==> src/rtl/cpu_control.sv <==
// cpu_control: main opcode decoder for the single-cycle core, plus a sticky halt-state flag.
// Latency: the decode outputs are combinational (zero cycles). halted is registered and is set one rising edge after a HLT opcode.
// Backpressure: none. Once halted, all state-changing controls are held at 0 until a synchronous reset.
//
// Ports:
//   clk, rst   system clock; synchronous active-high reset, which clears halted
//   control    opcode, instruction bits [15:12]
//   RegRead, MemRead, MemtoReg[1:0], MemWrite, ALUOp[2:0], ALUsrc,
//   RegWrite, PCSour[1:0], LH, HLT   datapath controls
//   halted     registered sticky halt state
module cpu_control (
  input  logic       clk,
  input  logic       rst,
  input  logic [3:0] control,
  output logic       RegRead,
  output logic       MemRead,
  output logic [1:0] MemtoReg,
  output logic       MemWrite,
  output logic [2:0] ALUOp,
  output logic       ALUsrc,
  output logic       RegWrite,
  output logic [1:0] PCSour,
  output logic       LH,
  output logic       HLT,
  output logic       halted
);

  localparam logic [3:0] OP_LW  = 4'b1000;
  localparam logic [3:0] OP_SW  = 4'b1001;
  localparam logic [3:0] OP_LLB = 4'b1010;
  localparam logic [3:0] OP_LHB = 4'b1011;
  localparam logic [3:0] OP_B   = 4'b1100;
  localparam logic [3:0] OP_BR  = 4'b1101;
  localparam logic [3:0] OP_PCS = 4'b1110;
  localparam logic [3:0] OP_HLT = 4'b1111;

  // Reset takes priority, so a HLT sampled together with rst is ignored.
  always_ff @(posedge clk) begin
    if (rst) begin
      halted <= 1'b0;
    end else if (control == OP_HLT) begin
      halted <= 1'b1;
    end
  end

  always_comb begin
    RegRead  = 1'b0;
    MemRead  = 1'b0;
    MemtoReg = 2'b00;
    MemWrite = 1'b0;
    ALUOp    = 3'b000;
    ALUsrc   = 1'b0;
    RegWrite = 1'b0;
    PCSour   = 2'b00;
    LH       = 1'b0;
    HLT      = 1'b0;

    if (halted) begin
      // Frozen: keep the PC on hold and signal halt, regardless of the opcode.
      HLT    = 1'b1;
      PCSour = 2'b01;
    end else if (control[3] == 1'b0) begin
      // ALU group: the ALU operation is the low three opcode bits.
      // The shift/rotate ops (01xx except PADDSB 0111) take an immediate operand.
      RegRead  = 1'b1;
      RegWrite = 1'b1;
      MemtoReg = 2'b10;
      ALUOp    = control[2:0];
      ALUsrc   = (control[2] == 1'b1) && (control[1:0] != 2'b11);
    end else begin
      case (control)
        OP_LW: begin
          RegRead  = 1'b1;
          MemRead  = 1'b1;
          ALUsrc   = 1'b1;
          RegWrite = 1'b1;
          MemtoReg = 2'b11;
        end
        OP_SW: begin
          RegRead  = 1'b1;
          MemWrite = 1'b1;
          ALUsrc   = 1'b1;
        end
        OP_LLB: begin
          RegWrite = 1'b1;
          MemtoReg = 2'b01;
        end
        OP_LHB: begin
          RegWrite = 1'b1;
          MemtoReg = 2'b01;
          LH       = 1'b1;
        end
        OP_B: begin
          PCSour = 2'b11;
        end
        OP_BR: begin
          RegRead = 1'b1;
          PCSour  = 2'b01;
        end
        OP_PCS: begin
          RegWrite = 1'b1;
        end
        default: begin
          // OP_HLT: the only opcode left in the 1xxx space.
          HLT    = 1'b1;
          PCSour = 2'b01;
        end
      endcase
    end
  end

endmodule

==> config.mk <==
export PLATFORM = asap7
export DESIGN_NAME = cpu_control
export DESIGN_NICKNAME = d
export VERILOG_FILES = /design/src/rtl/cpu_control.sv
export SDC_FILE = /design/constraint.sdc
export NUM_CORES = 1
export LEC_CHECK = 0
export ABC_CLOCK_PERIOD_IN_PS = 170
export BUFFER_PORTS_ARGS = -buffer_cell BUFx2_ASAP7_75t_R
export CAP_MARGIN = 20
export CORE_AREA = 1 1 5.1 5.3
export CORNER = BC
export CTS_CLUSTER_DIAMETER = 25
export CTS_CLUSTER_SIZE = 8
export DETAILED_ROUTE_END_ITERATION = 6
export DIE_AREA = 0 0 6.1 6.3
export GPL_TIMING_DRIVEN = 1
export PLACE_DENSITY = 0.56
export SLEW_MARGIN = 15
export SYNTH_ARGS = -nofsm -noshare
export SYNTH_HDL_FRONTEND = slang
export SYNTH_SLANG_ARGS = --single-unit
export TNS_END_PERCENT = 5
==> constraint.sdc <==
# times in ps, capacitances in fF
create_clock -name clk -period 170 [get_ports clk]
set_input_delay 34 -clock clk [delete_from_list [all_inputs] [get_ports clk]]
set_output_delay 34 -clock clk [all_outputs]
set_load 3 [all_outputs]
==> results of run 1 <==
-- cells by family (layout without fill, tap and decap cells) --
logic type | Yosys count | count (layout) | share of synthesized area [%]
and+or+nand+nor | 16 | 16 | 48.4
DFF | 1 | 1 | 9.13
buffers and inverters | 9 | 28 | 19.2
AOI/OAI and AO/OA | 7 | 7 | 23.3
-- how the worst min path moves through the flow --
stage	start	slack, ps	cells after the start	end
after floorplan	rst	41	2	halted
after global placement	rst	52	3	halted
after detailed placement	rst	53	3	halted
after CTS	rst	53	3	halted
after global routing	rst	53	3	halted
final	rst	52	3	halted
-- Yosys cell counts --
master / count / area (sq um)
INVx2: 1 / 0.0583
INVx1: 5 / 0.219
AO21x1: 1 / 0.0875
OR3x1: 1 / 0.0875
OAI21x1: 1 / 0.117
OA21x2: 3 / 0.306
BUFx4f: 1 / 0.117
AND3x1: 7 / 0.612
AND2x2: 1 / 0.0875
AND5x1: 2 / 0.233
BUFx2: 1 / 0.0729
BUFx6f: 1 / 0.146
AND4x2: 1 / 0.117
AOI21x1: 1 / 0.117
OA211x2: 1 / 0.117
NAND2x2: 1 / 0.146
DFFHQNx1: 1 / 0.292
NAND2x1: 3 / 0.262
-- metrics by stage --
step / hold slack [ps] / power [mW] / setup slack (ps)
4_1_cts: 52.5 / 0.0492 / 9.22
3_3_place_gp: 52.2 / 0.0491 / 9.14
2_1_floorplan: 40.8 / 0.0364 / 30.2
6_report: 52.4 / 0.0488 / 8.63
3_5_place_dp: 52.5 / 0.0492 / 9.17
5_1_grt: 53.1 / 0.0504 / 5.68
-- power breakdown --
group / switching [mW] / total (mW) / internal, mW / leakage [nW]
registers: 0.000454 / 0.0101 / 0.00961 / 0.164
clock network: 0 / 0 / 0 / 0
logic: 0.0212 / 0.0387 / 0.0175 / 3.02
-- layer usage --
| layer | global-route usage [%] | routed length, microns | share of wire (%) | vias up |
|---|---|---|---|---|
| M7 | 0 | 0 | 0 | - |
| M6 | 0 | 0 | 0 | 0 |
| M5 | 0.544 | 2 | 2.4 | 0 |
| M4 | 2.29 | 18 | 21 | 5 |
| M3 | 3.66 | 32 | 38 | 29 |
| M2 | 6.12 | 31 | 36 | 189 |
| M1 | - | - | - | 152 |
-- worst max-delay path: cells and delay by family --
family	cells	cell delay, ps
and+or+nand+nor	2	42
buffers and inverters	3	50
-- layout by cell type, fill, tap and decap left out --
| master | instances |
|---|---|
| BUFx3 | 2 |
| OAI21x1 | 1 |
| OR3x1 | 1 |
| AO21x1 | 1 |
| OA211x2 | 1 |
| AOI21x1 | 1 |
| INVx2 | 1 |
| AND5x1 | 2 |
| BUFx2 | 20 |
| AND4x2 | 1 |
| AND2x2 | 1 |
| INVx1 | 5 |
| NAND2x1 | 3 |
| DFFHQNx1 | 1 |
| OA21x2 | 3 |
| AND3x1 | 7 |
| NAND2x2 | 1 |
-- final cells by class --
| type | count | area (sq um) |
|---|---|---|
| inverter | 6 | 0.277 |
| fill | 100 | 11.0 |
| multi-input combinational | 23 | 2.29 |
| sequential | 1 | 0.292 |
| timing repair buffer | 22 | 1.63 |
| tap | 30 | 0.875 |
==> results list, run 1 <==
- Outcome: finished, final reports clean
- The critical path ends at MemWrite.
- Post-Route Skew: 0 ps
- Share of synthesized area occupied by flip-flops and latches: 9.13%
* Top flop regs: halted: 1 flops
* Total vias in the final route: 375
- The netlist uses 18 different library cells.
- Power density normalized to cell area: 9100 nW/um^2
- The number of global-route vias before repair came to 336.
* GPL Wtd Cong: 0.471
* Detailed-routing iteration count for the pre-antenna-repair pass: 1
- The worst setup path is launched from a primary input.
- The floorplan step set the die height to 6.30 microns.
* Delay of the slowest cell on the worst path: 24 ps
* Placed cell area: 5.37 sq um
- The detailed router finished its first iteration with 0 violations.
* Remaining design rule violation count: 0
* Number of max-cap violations: 0
- The mapped netlist covers 3.19 sq um.
- After clock tree synthesis, the flow added hold-fix buffers numbering 0.
- Measured against its own limit, the worst slew margin works out to 90.0%.
- Hold Vio Cnt, Final: 0
- Required time of the critical path: 136 ps
- Utilization after layout: 32.7%
- The clock reaches the later pin of the worst-skew pair after 0.05 ps.
* Nature of the critical path endpoint: output pin
- For the pin with the worst max-slew slack, the measured transition is 32.1 ps.
- For this run, the number of Yosys warnings is 1.
- Highest ir drop seen on vdd: 1.02 mV
* Period minus WS final: 161 ps
- Maximum clock rate: 6200 MHz
- In this run the worst path has a maximum fanout of 6.
- Clock-pin slew was measured on the worst setup and hold paths at 0.2 ps.
* Synthesized Nets: 39
- Average vias per placed instance: 4.57
* Detailed placement HPWL: 76 microns
* Post-synthesis sequential element count: 1
- Total of endpoints with negative setup slack in the final report: 0
- Grt total ovfl: 0
- 0 antenna diodes ended up in the layout.
- The number of placed instances, taps included, is 82.
- Class of the tightest hold or removal check: in2reg
- Fraction of final layout cells with drive strength greater than 1: 57.7%
- For the final routed database, the setup TNS stands at 0 ps.
- Each instance of the synthesized netlist takes up on average 0.0968 sq um.
- The floorplan step defined a core boundary enclosing 16.4 sq um.
* Resize count post-CTS: 0
- For this configuration, the core starts out at a cell density of 19.5%.
* Number of buffers inserted by port buffering: 20
- The final layout contains routed wiring with a total length of 85 microns.
* Critical Path, Cell by Cell: BUFx2 > INVx1 > AND3x1 > AND3x1 > BUFx2
- Number of flip-flops in the largest register: 1
- The finished cells cover 5.37 sq um.
* Synth Instances: 33
- Reg2Reg Launch Point: halted
- Crit path kind: in2out
* Register with the highest flop count: halted
- Cell Count, Final, Fillers Out: 82
- Number of top-level design ports: 21
- The first global-routing pass estimated 131 microns of wire.
- Relative to the synthesized area, the layout overhead comes to 68.0%.
- Final Max Tran Viols: 0
- Number of nets in the layout: 60
- Total number of placement rows: 15
- Largest net degree at the start of global routing: 9
- Counting cells, the worst reg-to-reg path comes to 3.
* Routed length per instance: 1.04 microns
- The detail route stage leaves a number of antenna-violating nets equal to 0.
- Area of the die: 38.4 sq um
* Endpoint arrival time on the critical path: 127 ps
* Leakage Power: 3.18 nW
* Master of the slowest instance on the critical path: AND3x1
- Ratio of final minimum period to clock period: 94.9%
* RSZ-0062 raised after global routing: false
* Terminus of the critical flop-to-flop path: halted
* Setup slack, reg-to-reg: 66 ps
- Post CTS Setup Buffer Count: 0
* Start point of the critical path: control[2]
- Measured along the x axis, the die boundary spans 6.10 microns.
- Across every metal layer, demand over resource in global routing totals 2.50%.
(Power assumes the default switching activity.)
==> run 2, diff against run 1 <==
- REMOVE_ABC_BUFFERS: not set -> 1
==> run 2 against run 1 <==
Effect of this change:
- cell area shrank 1.6%
- wire length grew 5.9%
- first-iteration DRC count grew 1
- sequential cell count is the same
- setup slack lost 0.20 ps
- worst hold slack gained 0.23 ps
- combinational power shrank 3%
- critical path depth is the same
- global-route usage grew 0.27 points
- cell count shrank 1.2%
- maximum frequency shrank 0.12%
- sequential share of layout area grew 0.090 points
- largest cell class unchanged
==> results list, run 2 (synthesis gave the netlist of run 1 again) <==
* Maximum clock rate: 6190 MHz (was 6200 MHz)
- Initial Utilization: 19.5% (unchanged)
- Utilization after layout: 32.2% (was 32.7%)
- The capture instance of the worst register-to-register path was halted (unchanged).
* Pin slew with the least headroom to its limit: 59.6 ps (was 32.1 ps)
- Setup slack, reg-to-reg: 50 ps (was 66 ps)
- The endpoint of the worst setup timing path is MemWrite (unchanged).
* Hold Vio Cnt, Final: 0 (unchanged)
- The cell type group with the largest total delay on the critical path is buffers and inverters (unchanged).
- The type of element launching the critical path is a primary input (unchanged).
* M4 Wirelength: 14 microns (was 18 microns)
- The count of placed standard cells in the final layout, fillers left out came to 81 (was 82).
- Top flop regs: halted: 1 flops (unchanged)
- Grt total ovfl: 0 (unchanged)
* Ratio of final minimum period to clock period: 95.0% (was 94.9%)
* Endpoint arrival time on the critical path: 128 ps (was 127 ps)
* Starting DRC count in detailed routing: 1 (was 0)
- The ratio of cells with drive above 1 in the final layout is 56.9% (was 57.7%).
* Master of the slowest instance on the critical path: AND3x1 (unchanged)
* Start point of the critical path: control[2] (unchanged)
* Average vias per placed instance: 4.48 (was 4.57)
* Levels on crit path: 5 (unchanged)
* ANT nets after route: 0 (unchanged)
* Highest ir drop seen on vdd: 1.84 mV (was 1.02 mV)
- Quantity of hold-fixing buffers added after cts: 0 (unchanged)
- Critical Path, Cell by Cell: BUFx2 > INVx1 > AND3x1 > AND3x1 > BUFx2 (unchanged)
- The detailed-route via count came to 363 (was 375).
- The total of fill cells in the finished design came to 98 (was 100).
- The classification of the worst setup path was in2out (unchanged).
- Length of routed M3 wiring: 37 microns (was 32 microns)
- The clock insertion delay at the later pin of the skew report came to 0.03 ps (was 0.05 ps).
- The core footprint is 16.4 sq um (unchanged).
* Largest net degree at the start of global routing: 12 (was 9)
* Clock slew seen by the registers of the worst setup and hold paths: 0.1 ps (was 0.2 ps)
- The number of antenna cells inserted was 0 (unchanged).
- Outcome: finished, final reports clean (unchanged)
- The count of maximum capacitance violations came to 0 (unchanged).
- The wire length on M2 is 36 microns (was 31 microns).
- Detailed-routing iteration count for the pre-antenna-repair pass: 2 (was 1)
- The number of port buffers was 20 (unchanged).
- Post CTS Setup Buffer Count: 0 (unchanged)
- Routed length per instance: 1.11 microns (was 1.04 microns)
- GPL Wtd Cong: 0.467 (was 0.471)
* Nature of the critical path endpoint: output pin (unchanged)
* Register with the highest flop count: halted (unchanged)
- Commonest cells after routing, fill and taps aside: BUFx2, AND3x1, INVx1 (unchanged)
* Highest signal layer in the routed design: M5 (unchanged)
* Most common library cell in the layout ignoring fill and taps: BUFx2 (unchanged)
- Max-slew headroom at the worst pin: 81.4% (was 90.0%)
- Remaining design rule violation count: 0 (unchanged)
- Vertical die dimension: 6.30 microns (unchanged)
- Final Max Tran Viols: 0 (unchanged)
- The die width came to 6.10 microns (unchanged).
- Hold WS: 52.6 ps (was 52.4 ps)
- The number of cell rows is 15 (unchanged).
- The flip-flop count of the largest register, all copies and words added came to 1 (unchanged).
- Reg2Reg Launch Point: halted (unchanged)
- Worst Reg2Reg Path Length in Cells: 3 (unchanged)
- Post-Route Skew: 0 ps (unchanged)
- The total number of nets in the final design is 59 (was 60).
* Via count of the first global-routing pass: 351 (was 336)
- The class of the worst hold path is in2reg (unchanged).
* Critical path peak fanout: 6 (unchanged)
- The power density over cell area came to 9160 nW/um^2 (was 9100 nW/um^2).
- The number of top-level pins is 21 (unchanged).
- The wire length reported by the detailed router was 90 microns (was 85 microns).
- The total of cells resized after clock tree synthesis is 0 (unchanged).
* Area of the die: 38.4 sq um (unchanged)
- Leakage Power: 3.04 nW (was 3.18 nW)
- RSZ-0062 raised after global routing: false (unchanged)
- WP buf/inv: 3 (unchanged)
* Global-route wire length before repair: 146 microns (was 131 microns)
- Setup total negative slack: 0 ps (unchanged)
- The worst path required time is 136 ps (about the same).
- Period minus WS final: 162 ps (was 161 ps)
* Sum of internal, switching and leakage power: 0.0483 mW (was 0.0488 mW)
- Delay of the slowest cell on the worst path: 24 ps (about the same)
- Overall track demand over capacity in global routing: 2.77% (was 2.50%)
- Total of endpoints with negative setup slack in the final report: 0 (unchanged)
* Area growth from synthesis to layout: 65.3% (was 68.0%)
* Cell total after placement: 81 (was 82)
* Detailed placement HPWL: 78.2 microns (was 76 microns)
-- run 2: cell types whose count changed in the layout (fill, tap and decap cells not counted) --
cell   change
BUFx3      -1
-- run 2: area by class of cell --
cell class	count	area, sq um	share of cell area [%]
multi-input cells	23	2.29	43.4
flip-flops and latches	1	0.292	5.52
inverters	6	0.277	5.25
well taps	30	0.875	16.6
repair buffers	21	1.55	29.3
-- run 2: through the flow --
stage | setup WS [ps] | instance area (sq um)
after detailed placement | 8.47 | 5.28
after global placement | 7.55 | 5.28
after floorplan | 25.5 | 2.86
final | 8.43 | 5.28
after global routing | 4.13 | 5.28
after CTS | 8.29 | 5.28
-- run 2: power breakdown --
group	switching [mW]	internal (mW)	total (mW)
Sequential	0.00100	0.00961	0.0106
Clock	0	0	0
Combinational	0.0205	0.0172	0.0377
-- run 2: worst min path at each step --
stage	from	endpoint	slack, ps	cells after the start
2_1_floorplan	rst	halted	41	2
3_3_place_gp	rst	halted	52	3
3_5_place_dp	rst	halted	53	3
4_1_cts	rst	halted	53	3
5_1_grt	rst	halted	54	3
6_report	rst	halted	53	3
-- run 2: worst register-to-register path: cells and delay by family (launching register included) --
| family | cells | stage delay (ps) |
|---|---|---|
| DFF | 1 | 56 |
| buffers and inverters | 1 | 26 |
| and+or+nand+nor | 1 | 16 |
| AOI/OAI and AO/OA | 1 | 7 |
-- run 2: metal layers --
layer / vias up / GRT usage [%]
M1: 150 / -
M2: 177 / 7.34
M3: 29 / 4.48
M4: 7 / 1.49
M5: 0 / 0.435
M6: 0 / 0
M7: - / 0
==> run 3, diff against run 2 <==
- RECOVER_POWER: not set -> 25
==> run 3 against run 2 <==
Effect of this change:
- critical path depth did not move
- cell count stayed put
- first-iteration DRC count stayed put
- worst hold slack is essentially flat
- global-route usage is the same
- sequential share of layout area about the same
- via count shrank 3.0%
==> results list, run 3 (synthesis gave the netlist of run 1 again) <==
* Via count of the first global-routing pass: 351 (unchanged)
- The detailed-route wire length per cell was 1.10 microns (was 1.11 microns).
- The slew at the pin closest to its max-slew limit was 58.3 ps (was 59.6 ps).
- RSZ-0062 raised after global routing: false (unchanged)
- Initial Utilization: 19.5% (unchanged)
- Largest net degree at the start of global routing: 12 (unchanged)
* Grt total ovfl: 0 (unchanged)
- Critical Path, Cell by Cell: BUFx2 > INVx1 > AND3x1 > AND3x1 > BUFx2 (unchanged).
* Endpoint arrival time on the critical path: 128 ps (about the same)
- The leakage power total was 3.00 nW (was 3.04 nW).
* Top Usage Layer GRT: M2 (unchanged)
- The most common cell after layout, fill and taps aside is BUFx2 (unchanged).
- GPL Wtd Cong: 0.467 (unchanged)
- The post-detailed-placement half-perimeter wirelength came to 78.2 microns (unchanged).
- Area growth from synthesis to layout: 64.8% (was 65.3%)
- The M3 usage came to 4.48% (unchanged).
- Sum of internal, switching and leakage power: 0.0482 mW (was 0.0483 mW)
- Period minus WS final: 162 ps (about the same)
* Total of endpoints with negative setup slack in the final report: 0 (unchanged)
- The class of the worst hold path is in2reg (unchanged).
* Clock slew seen by the registers of the worst setup and hold paths: 0.1 ps (about the same)
- Ratio of final minimum period to clock period: 95.1% (was 95.0%)
- The overall die height was 6.30 microns (unchanged).
- M4 Track Usage GR: 1.49% (unchanged)
* Number of max-cap violations: 0 (unchanged)
* Post-Route Skew: 0 ps (unchanged)
- Commonest cells after routing, fill and taps aside: BUFx2, AND3x1, INVx1 (unchanged)
- Number of antenna repair diodes: 0 (unchanged)
- The maximum single-stage delay on the critical path is 24 ps (about the same).
- The clock insertion delay at the later pin of the skew report was 0.03 ps (about the same).
* Hold Vio Cnt, Final: 0 (unchanged)
- The detailed-route via count came to 352 (was 363).
- The M2 track utilization from global routing is 7.34% (unchanged).
- The wire length of the first global-routing pass came to 146 microns (unchanged).
- The global-route usage over all layers was 2.77% (unchanged).
- Worst Setup Start Kind: primary input (unchanged)
- Detailed-routing iteration count for the pre-antenna-repair pass: 2 (unchanged)
- ANT nets after route: 0 (unchanged)
* Post CTS Setup Buffer Count: 0 (unchanged)
- The relative slew slack came to 81.8% (was 81.4%).
- Required time of the critical path: 136 ps (about the same)
* M4 Wirelength: 13 microns (was 14 microns)
* Average vias per placed instance: 4.35 (was 4.48)
* Master of the slowest instance on the critical path: AND3x1 (unchanged)
- Number of top-level design ports: 21 (unchanged)
* Fraction of final layout cells with drive strength greater than 1: 56.9% (unchanged)
- Resize count post-CTS: 0 (unchanged)
* Remaining design rule violation count: 0 (unchanged)
- The upper clock frequency limit is 6180 MHz (was 6190 MHz).
* Core area: 16.4 sq um (unchanged)
- Outcome: finished, final reports clean (unchanged).
- The wire length reported by the detailed router was 89 microns (was 90 microns).
- The die width is 6.10 microns (unchanged).
* Number of flip-flops in the largest register: 1 (unchanged)
- The max-slew violation count was 0 (unchanged).
- Critical path peak fanout: 6 (unchanged)
- Number of nets in the layout: 59 (unchanged)
- The register with the most flip-flops is halted (unchanged).
- M2 wire length: 36 microns (unchanged)
- The number of port buffers came to 20 (unchanged).
* Crit path kind: in2out (unchanged)
- Top flop regs: halted: 1 flops (unchanged).
* Area of the die: 38.4 sq um (unchanged)
* Power density normalized to cell area: 9150 nW/um^2 (was 9160 nW/um^2)
- The number of violations reported at the end of detailed-routing iteration 0 was 1 (unchanged).
- The setup TNS after final layout was 0 ps (unchanged).
* Quantity of hold-fixing buffers added after cts: 0 (unchanged)
- Total number of placement rows: 15 (unchanged)
- Length of routed M3 wiring: 36 microns (was 37 microns)
* Nature of the critical path endpoint: output pin (unchanged)
* Highest ir drop seen on vdd: 1.84 mV (about the same)
-- run 3: metrics by stage --
step	std cells	hold slack [ps]	instance area (sq um)	setup slack (ps)	utilization [%]
after CTS	81	52.7	5.28	8.29	32.2
final	81	52.6	5.26	8.25	32.1
after detailed placement	81	52.7	5.28	8.47	32.2
after global routing	81	54.1	5.26	4.13	32.1
after global placement	81	52.2	5.28	7.55	32.2
after floorplan	30	40.8	2.86	25.5	-
-- run 3: final timing paths --
path,slack [ps],end,cells after the start,start
hold / removal,53,halted,3,rst
setup reg to reg,48,halted,3,halted
hold reg to reg,85,halted,3,halted
setup / recovery,8,MemWrite,5,control[2]
-- run 3: power breakdown --
group | internal [mW] | total (mW) | leakage, nW | switching, mW
clock network | 0 | 0 | 0 | 0
logic | 0.0171 | 0.0376 | 2.83 | 0.0205
registers | 0.00961 | 0.0106 | 0.164 | 0.000980
total | 0.0267 | 0.0482 | 3.00 | 0.0215
-- run 3: area by class of cell --
type                            count  area [sq um]
Fill cell                          99          11.1
Inverter                            6         0.277
Multi-Input combinational cell     23          2.29
Sequential cell                     1         0.292
Tap cell                           30         0.875
Timing Repair Buffer               21          1.53
-- run 3: layer usage --
layer	part of all wire, %	up-vias
M6	0	0
M4	15	7
M5	2.2	0
M2	40	168
M1	-	150
M7	0	-
M3	40	27
-- run 3: critical path: cells and delay by family --
family / cells / cell delay [ps]
buf+inv: 3 / 50
simple gates: 2 / 42
